[config.mk]
export PLATFORM = ihp-sg13g2
export DESIGN_NAME = out_port_arbiter
export DESIGN_NICKNAME = d
export VERILOG_FILES = /design/src/rtl/out_port_arbiter.sv
export SDC_FILE = /design/constraint.sdc
export NUM_CORES = 1
export LEC_CHECK = 0
export ABC_AREA = 1
export BUFFER_PORTS_ARGS = -buffer_cell sg13g2_buf_2
export CORE_MARGIN = 24
export CORE_UTILIZATION = 49
export CTS_BUF_LIST = sg13g2_buf_8
export DETAILED_ROUTE_END_ITERATION = 10
export GPL_ROUTABILITY_DRIVEN = 1
export HOLD_SLACK_MARGIN = 0.15
export PLACE_DENSITY = 0.84
export SLEW_MARGIN = 25
export SYNTH_ARGS = -nofsm -noshare
export SYNTH_HDL_FRONTEND = slang
export SYNTH_SLANG_ARGS = --single-unit
[constraint.sdc]
create_clock -name clk -period 1.9 [get_ports clk]
set_input_delay 0 -clock clk [delete_from_list [all_inputs] [get_ports clk]]
set_output_delay 0 -clock clk [all_outputs]
set_load 0.02 [all_outputs]
[src/rtl/out_port_arbiter.sv]
// Per-output switch arbiter with a packet lock. Head flits are arbitrated
// round-robin, and the winner keeps the output until its tail flit is sent.
module out_port_arbiter (
  input  logic       clk,
  input  logic       rst,
  input  logic [4:0] req_i,
  input  logic [4:0] head_i,
  input  logic [4:0] tail_i,
  input  logic       credit_en_i,
  output logic [4:0] gnt_o,
  output logic       valid_o,
  output logic       decr_o,
  output logic       busy_o
);

  typedef enum logic {IDLE, LOCKED} state_t;

  state_t     state, state_nxt;
  logic [2:0] ptr, ptr_nxt;
  logic [2:0] owner, owner_nxt;
  logic [4:0] eligible;
  logic [3:0] sum;
  logic [2:0] idx;
  logic [2:0] win;
  logic       found;

  function automatic logic [2:0] inc_mod5(input logic [2:0] v);
    return (v == 3'd4) ? 3'd0 : v + 3'd1;
  endfunction

  assign eligible = req_i & head_i;

  always_comb begin
    // NOTE: every output of this block gets a default first so no latch is inferred.
    gnt_o     = '0;
    state_nxt = state;
    ptr_nxt   = ptr;
    owner_nxt = owner;
    found     = 1'b0;
    win       = ptr;
    sum       = '0;
    idx       = '0;
    // Reset and missing credit both suppress any grant and freeze the state.
    if (!rst && credit_en_i) begin
      case (state)
        IDLE: begin
          for (int k = 0; k < 5; k++) begin
            sum = {1'b0, ptr} + 4'(k);
            idx = (sum >= 4'd5) ? 3'(sum - 4'd5) : sum[2:0];
            if (!found && eligible[idx]) begin
              found = 1'b1;
              win   = idx;
            end
          end
          if (found) begin
            gnt_o[win] = 1'b1;
            if (tail_i[win]) begin
              ptr_nxt = inc_mod5(win);
            end else begin
              state_nxt = LOCKED;
              owner_nxt = win;
            end
          end
        end
        LOCKED: begin
          // Only the owner is served; a stray head flit is forwarded as body.
          if (req_i[owner]) begin
            gnt_o[owner] = 1'b1;
            if (tail_i[owner]) begin
              state_nxt = IDLE;
              ptr_nxt   = inc_mod5(owner);
            end
          end
        end
        default: state_nxt = IDLE;
      endcase
    end
  end

  assign valid_o = |gnt_o;
  assign decr_o  = valid_o;
  assign busy_o  = (state == LOCKED) && !rst;

  always_ff @(posedge clk) begin
    // NOTE: sequential state uses non-blocking assignments so all registers update together.
    if (rst) begin
      state <= IDLE;
      ptr   <= '0;
      owner <= '0;
    end else begin
      state <= state_nxt;
      ptr   <= ptr_nxt;
      owner <= owner_nxt;
    end
  end

endmodule

## Word-level counts from Yosys, hierarchy flattened

Cells that the tools add are included.

| word-level totals | value |
|---|---|
| bits of input ports | 18 |
| register bits | 7 |
| logic and storage cells | 116 |

| cells by class | value |
|---|---|
| order comparisons | 14 |
| equality and inequality tests | 6 |
| mux-type cells | 63 |
| bitwise operators | 3 |
| $add $sub $neg | 11 |
| reductions and logical operators | 16 |

Operators with widths:

| cell | number |
|---|---|
| $mux 3 | 18 |
| $mux 1 | 29 |
| $lt 3x4->1 const B | 7 |
| $bmux 1 s3 | 8 |
| $ge 4x3->1 const B | 4 |
| $mux 5 | 3 |
| $sub 3x3->3 const B | 5 |
| $pmux 5 s2 | 1 |
| $add 3x2->4 const B | 2 |
| $logic_and 1x1->1 | 8 |
| $add 3x1->3 const B | 2 |
| $demux 1 s3 | 2 |
| $eq 3x3->1 const B | 2 |
| $ge 3x1->1 const B | 2 |
| $pmux 3 s2 | 1 |
| $and 5x5->5 | 1 |
| $logic_not 1->1 | 5 |
| $reduce_and 5->1 | 1 |
| $reduce_or 5->1 | 1 |
| $add 3x1->4 const B | 1 |
| $add 3x3->4 const B | 1 |
| $ne 2x1->1 const B | 2 |
| $ne 2x2->1 const B | 2 |
| $reduce_and 4->1 | 1 |
| other kinds (3) | 4 |

## Depth between registers and ports, before layout

Gate-level depths: netlist of run 1.

| depth | value |
|---|---|
| word-level depth | 35 |
| mapped depth | 24 |
| depth with buffers taken out | 24 |

## Worst setup path after synthesis of run 1

OpenSTA, ideal clock, no wires.

| timing | value |
|---|---|
| path type | register to output |
| start point | reg ptr[0] |
| end point | out valid_o |
| slack | -0.187 ns |
| cell stages (with the launch flop) | 19 |
| required time | 1.900 ns |
| buffers on the path | 1 |
| arrival time | 2.087 ns |
| cell sequence | dfrbpq_1 xor2_1 nand2_2 nand2_1 nand2_2 nand2_2 nand2_2 a21oi_2 nand3_1 nor2b_1 nor2_2 nor2_1 nor2b_2 nor2_2 nand2_1 a21oi_1 nor3_1 nand3b_1 buf_1 |

| on the way | value |
|---|---|
| longest elaborated chain between the ends | 35 |

RTL lines:

| what | RTL line | RTL |
|---|---|---|
| from (decl) | 19 | `logic [2:0] ptr, ptr_nxt;` |
| from (signal assigned) | 92 | `ptr <= ptr_nxt;` |
| $sub 3x3->3 / $ge 3x3->1 (equally long branches) | 49 | `idx = (sum >= 4'd5) ? 3'(sum - 4'd5) : sum[2:0];` |
| $mux 3 | 49 |  |
| $bmux 1 s3 | 50 | `if (!found && eligible[idx]) begin` |
| $mux 1 (implied by the code) | 50 |  |
| $mux 1 | 50 |  |
| $mux 1 | 45 | `case (state)` |
| $mux 1 | 44 | `if (!rst && credit_en_i) begin` |
| $logic_not 1->1 | 50 |  |
| [20 not listed] | -- |  |
| $logic_and 1x1->1 (implied by the code) | 56 | `gnt_o[win] = 1'b1;` |
| $mux 1 (implied by the code) | 56 |  |
| $demux 1 s3 | 56 |  |
| $mux 5 * | 55 | `if (found) begin` |
| $pmux 5 s2 * | 45 |  |
| $mux 5 * | 44 |  |
| net gnt_o[3] | 10 | `output logic [4:0] gnt_o,` |
| $reduce_or 5->1 * | 80 | `assign valid_o = \|gnt_o;` |
| to (decl) | 11 | `output logic valid_o,` |

Mark *: on every way through the listed nets, which the timed path passes. The rest lies on a longest branch. The select of a mux whose other input is x is not followed.

## Final worst setup path of run 1

| timing | value |
|---|---|
| start point | reg ptr[0] |
| end point | out decr_o |

| on the way | value |
|---|---|
| longest elaborated chain between the ends | 35 |

RTL lines:

| what | RTL line | RTL |
|---|---|---|
| $sub 3x3->3 / $ge 3x3->1 (equally long branches) | 49 |  |
| $mux 3 | 49 |  |
| $bmux 1 s3 | 50 |  |
| $mux 1 (implied by the code) | 50 |  |
| $mux 1 | 50 |  |
| $mux 1 | 45 |  |
| $mux 1 | 44 |  |
| $logic_not 1->1 | 50 |  |
| [19 not listed] | -- |  |
| $lt 3x4->1 (implied by the code) / $ge 3x1->1 (equally long branches) | 56 |  |
| $logic_and 1x1->1 (implied by the code) | 56 |  |
| $mux 1 (implied by the code) | 56 |  |
| $demux 1 s3 | 56 |  |
| $mux 5 * | 55 |  |
| $pmux 5 s2 * | 45 |  |
| $mux 5 * | 44 |  |
| $reduce_or 5->1 * | 80 |  |
| to (decl) | 12 | `output logic decr_o,` |

Mark *: on every way between the ends. The rest lies on a longest branch, timed or not. The select of a mux whose other input is x is not followed.

==> results of run 1 <==
[state kept, by name, summed over array words and instances (netlist names)]
name   cells
owner      3
ptr        3
state      1
[logic make-up after synthesis]
| kind of cell | share of synthesized area (%) |
|---|---|
| buf+inv | 10.2 |
| compound gates | 14.6 |
| simple gates | 59.5 |
| xor+xnor | 1.74 |
| flops | 13.7 |
| other cells | 0.290 |
[metal layers]
layer	track usage (%)	vias to the layer above	share of wire [%]
Metal3	10.1	151	37
Metal2	20.8	1003	50
Metal1	-	1133	-
Metal4	0.233	2	13
Metal5	0	-	0
[worst paths after layout]
kind | end | slack [ps] | start
min | state | 260 | tail_i[4]
min reg2reg | owner[1] | 390 | owner[1]
max reg2reg | ptr[0] | -340 | ptr[0]
max | decr_o | -400 | ptr[0]
[worst reg2reg max path, delay by kind of cell (launching register included)]
family,cells,stage delay (ps)
buffers and inverters,5,490
AND/OR/NAND/NOR,17,1210
XOR/XNOR,1,190
flip-flops,1,210
[synth_stat cells (3+ instances only)]
cell | n | area, um^2
nand2b_1 | 3 | 27.2
nand4_1 | 3 | 32.7
nor2_1 | 35 | 254
dfrbpq_1 | 7 | 343
nor3_1 | 4 | 36.3
a21oi_1 | 21 | 191
nor2b_1 | 3 | 27.2
a22oi_1 | 6 | 65.1
nand3_1 | 31 | 281
nand2_1 | 74 | 537
o21ai_1 | 9 | 81.6
buf_1 | 3 | 21.8
nand2_2 | 12 | 131
inv_1 | 36 | 196
nor2b_2 | 5 | 63.5
nor2_2 | 5 | 54.4
[per-stage QoR]
| stage | hold slack [ps] | setup TNS [ps] | std cells | area, um^2 |
|---|---|---|---|---|
| 2_1_floorplan | 52.7 | -279 | 275 | 2580 |
| 3_3_place_gp | 157 | -940 | 370 | 3330 |
| 3_5_place_dp | 161 | -2180 | 370 | 3330 |
| 4_1_cts | 239 | -2670 | 399 | 3790 |
| 5_1_grt | 265 | -6770 | 407 | 3920 |
| 6_report | 265 | -4450 | 407 | 3920 |
[cell type report]
cell class | instances | area share, %
Clock buffer | 3 | 1.80
Tie cell | 7 | 1.30
Sequential cell | 7 | 8.88
Multi-Input combinational cell | 219 | 52.7
Clock inverter | 1 | 0.139
Inverter | 38 | 5.46
Timing Repair Buffer | 132 | 29.7
[repair_timing]
item,CTS,global route
endpoints found under the setup margin,14,14
pin swaps,17,21
resized for setup,41,16
cloned,0,0
hold endpoints to repair,6,0
hold buffers,2,0
setup buffers,23,10
==> results.cfg, run 1 <==
[status]
outcome = finished with violations
violations = setup timing

[global_route]
grt.overflow.total = 0
antenna_found_initial = 0
grt_pass1_vias = 2084
grt_max_degree = 9
grt_pass1_wl_um = 12300
grt_usage_pct = 7.44

[hold_path]
min_path_type = in -> reg
hold_depth = 4

[detailed_routing]
via_count = 2289
drc = 0
dr_wl_metal3_um = 2930
totalWireLength_um = 7870
dr.pass1.iters = 4
drt_iter0_markers = 190
ant_nets = 0
metal4WireLength_um = 990
wl_per_cell_um = 19.3
wl_metal2_um = 3940
post_drt_via_cell_ratio = 5.62

[finish]
multi_input_area_mm2 = 0.00207
syn2layout_area_growth_pct = 56.5
final_common_cell = buf_1
most-common-layout-cells = buf_1, nand2_1, inv_1, buf_2, nand3_1
fill_cells = 224
drive_gt1_share_pct = 29.2
register_area_um2 = 348
num_antenna_cells = 0
final_util_pct = 81.1
finalNetCount = 426

[worst_setup_path]
ff2ff_path_depth = 23
cp_common_cell = nand2_2
crit_cells = 22
cp_slowest_stage_delay_ps = 210
cp.required_ps = 1900
startpoint_type = flip-flop
worstPathMaxFanout = 5
cpMaxStageDelayCell = dfrbpq_2
crit_path_cell_trace = xor2_1 -> buf_2 -> nand2_2 -> nand2_2 -> nand3_1 -> nand3_1 -> nand2b_1 -> inv_1 -> nand3_1 -> buf_4 -> nor3_2 -> buf_1 -> nand2_2 -> nor2b_2 -> nor2_2 -> buf_8 -> buf_1 -> nand2_2 -> a21oi_2 -> nor3_2 -> nand3b_1 -> buf_2
crit_buf_inv = 7
arrival_ps = 2300
crit_path_end_kind = primary output
worst_path_dominant_cell_family = simple AND/OR/NAND/NOR gates
path_class = reg -> out

[floorplanning]
die_width_um = 120
die_y_um = 120
ios = 26
die_area_mm2 = 0.0143
initial_core_util_pct = 51.8
taps = 0
rows = 18
core_mm2 = 0.00483

[yosys]
synthCells = 269
ys.flop_type = dfrbpq_1
syn_area_mm2 = 0.00251
ys_types = 25
yosysWarnings = 1
ys_seq_elements = 7
avgSynthCellArea_um2 = 9.31
synth_seq_area_share_pct = 13.7

[placement]
place_congestion = 0.526
port_buffers = 25
dp_slack_ps = -221
dp_hpwl_um = 5820

[flow_run]
cap_violations = 0

[sta]
setup_viol = 14
rsz0062_at_grt = true
finalCritPeriodShare_pct = 121
worst_pin_slew_ps = 217
final.min_clock_period_ps = 2300
fmax_ghz = 0.435
hold_viol_final = 0
skew_ps = 0.696
fin_ws_ps = -401
drv_fanout = 0
slew_violations = 0
max_slew_margin_pct = 91.3

[clock_tree]
numCtsBuffers = 3
htree_levels = 1
clkTransAtPathRegs_ps = 20
cts_tree = built
clk_latency_ps = 120
root_buffer = buf_8
clock_sinks = 7
cts_buffer_depth = 2
Power of run 1 is left out: the tool's default activity adds up to more than one toggle a clock period on the data nets, which glitch-free logic cannot reach.
==> run 2, diff against run 1 <==
--- a/config.mk
+++ b/config.mk
@@ -8,12 +8,12 @@
 export ABC_AREA = 1
 export BUFFER_PORTS_ARGS = -buffer_cell sg13g2_buf_2
 export CORE_MARGIN = 24
-export CORE_UTILIZATION = 49
+export CORE_UTILIZATION = 52
 export CTS_BUF_LIST = sg13g2_buf_8
 export DETAILED_ROUTE_END_ITERATION = 10
 export GPL_ROUTABILITY_DRIVEN = 1
 export HOLD_SLACK_MARGIN = 0.15
-export PLACE_DENSITY = 0.84
+export PLACE_DENSITY = 0.85
 export SLEW_MARGIN = 25
 export SYNTH_ARGS = -nofsm -noshare
 export SYNTH_HDL_FRONTEND = slang
==> constraint.sdc (replaced) <==
create_clock -name clk -period 2.6 [get_ports clk]
set_input_delay 0 -clock clk [delete_from_list [all_inputs] [get_ports clk]]
set_output_delay 0 -clock clk [all_outputs]
set_load 0.02 [all_outputs]
==> run 2 against run 1 <==
Compared with the run above: the run now ends clean; non-clock buffer count fell by 100; count of clock-buffer cells in the layout did not move; critical path depth fell by 2; register-to-register slack improved by 650 ps; via count fell by 21%; routed wire length fell by 24%; final area fell by 26%; clock skew barely moved; hold slack got worse by 58 ps; worst setup slack improved by 710 ps.
==> results.cfg, run 2 (same netlist as run 1, synthesis figures left out) <==
[clock_tree]
clk_latency_ps = 120
clock_sinks = 7
clkTransAtPathRegs_ps = 20
cts_buffer_depth = 2
root_buffer = buf_8
cts_tree = built
numCtsBuffers = 3
htree_levels = 1

[floorplanning]
initial_core_util_pct = 56.4
ios = 26
die_width_um = 117
taps = 0
core_mm2 = 0.00444
die_y_um = 117
die_area_mm2 = 0.0138
rows = 17

[global_route]
grt_max_degree = 9
antenna_found_initial = 0
grt_pass1_wl_um = 9980
grt.overflow.total = 0
grt_usage_pct = 6.08
grt_pass1_vias = 1775

[sta]
hold_viol_final = 0
rsz0062_at_grt = false
slew_violations = 0
finalCritPeriodShare_pct = 88.0
skew_ps = 1.10
worst_pin_slew_ps = 235
fin_setup_tns_ps = 0
setup_viol = 0
fmax_ghz = 0.437
final.min_clock_period_ps = 2290
drv_fanout = 0
max_slew_margin_pct = 90.6

[finish]
reg_top3 = owner: 3 flops, ptr: 3 flops, state: 1 flops
syn2layout_area_growth_pct = 15.9
num_antenna_cells = 0
fill_cells = 267
finalNetCount = 326
most-common-layout-cells = nand2_1, inv_1, nor2_1, nand3_1, buf_2
drive_gt1_share_pct = 19.2
final_common_cell = nand2_1

[flow_run]
cap_violations = 0

[worst_setup_path]
cp.required_ps = 2610
startpoint_type = flip-flop
path_class = reg -> reg
ff2ff_path_depth = 20
r2r_start = ptr[2]
crit_path_cell_trace = xnor2_1 -> nor2_1 -> nand2_1 -> nand2_2 -> nand2_2 -> nand2_2 -> a21oi_2 -> nand3_1 -> nor3_2 -> a21oi_1 -> nand2_2 -> nand2_2 -> nand2b_1 -> nand3_1 -> nand2_2 -> nor2_2 -> nor2b_2 -> nand2_1 -> nand2_1 -> nor2b_2
arrival_ps = 2300
cp-startpoint = ptr[2]
worstPathMaxFanout = 8
cp_common_cell = nand2_2
cp_slowest_stage_delay_ps = 260
cpMaxStageDelayCell = dfrbpq_1
crit_path_end_kind = flip-flop

[hold_path]
hold_depth = 4
min-delay-start = tail_i[4]
min_path_type = in -> reg

[detailed_routing]
post_drt_via_cell_ratio = 5.86
metal4WireLength_um = 539
dr.pass1.iters = 4
ant_nets = 0
wl_per_cell_um = 19.6
totalWireLength_um = 6010
dr_wl_metal3_um = 2500
routed.top_layer = Metal5
via_count = 1800
wl_metal2_um = 2960
drt_iter0_markers = 146
drc = 0

[status]
outcome = complete, no violations

[placement]
dp_hpwl_um = 5060
port_buffers = 25
place_congestion = 0.549
[run 2: cell count changes in the layout (fill, tap and decap cells not counted), moves of 3 or more]
cell	change
nor2_2	-12
a21oi_1	+8
buf_8	-5
nor2_1	+12
buf_1	-83
nand2_2	-17
buf_2	-9
a21oi_2	-8
nand2_1	+17
buf_4	-3
[run 2: timing repair]
item,CTS,global route
hold buffers,2,0
setup endpoints to repair,0,8
hold endpoints to repair,7,0
setup buffers,0,2
resized for setup,0,2
[run 2: cell type report]
cell class | count | area (um^2) | share of cell area [%]
Multi-Input combinational cell | 219 | 1900 | 65.4
Sequential cell | 7 | 345 | 11.9
Timing Repair Buffer | 32 | 319 | 11.0
Inverter | 38 | 212 | 7.31
Clock buffer | 3 | 70.8 | 2.44
Tie cell | 7 | 50.8 | 1.75
Clock inverter | 1 | 5.44 | 0.188
[run 2: metal layers]
metal	vias to the layer above	global-route usage, %
Metal5	-	0
Metal4	2	0.606
Metal3	88	8.88
Metal2	780	15.7
Metal1	930	-
[run 2: metrics by stage]
stage	setup WS [ps]	hold slack [ps]	std cells	area [um^2]	utilization (%)
2_1_floorplan	513	52.7	275	2550	-
3_3_place_gp	314	164	299	2750	62.0
3_5_place_dp	299	167	299	2750	62.0
4_1_cts	264	211	305	2860	64.4
5_1_grt	19.9	242	307	2900	65.4
6_report	311	207	307	2900	65.4
[run 2: critical path, delay by kind of cell, from the launching register on]
family / cells / cell delay, ps
AOI/OAI and AO/OA: 2 / 250
xor gates and xnor gates: 1 / 250
DFF: 1 / 260
and+or+nand+nor: 17 / 1420
[run 2: worst paths after layout]
kind                            slack, ps       end
worst max-delay path                  310    ptr[0]
worst min-delay path                  210     state
worst max register to register        310    ptr[0]
worst min register to register        300  owner[0]
Power of run 2 is left out for the same reason.
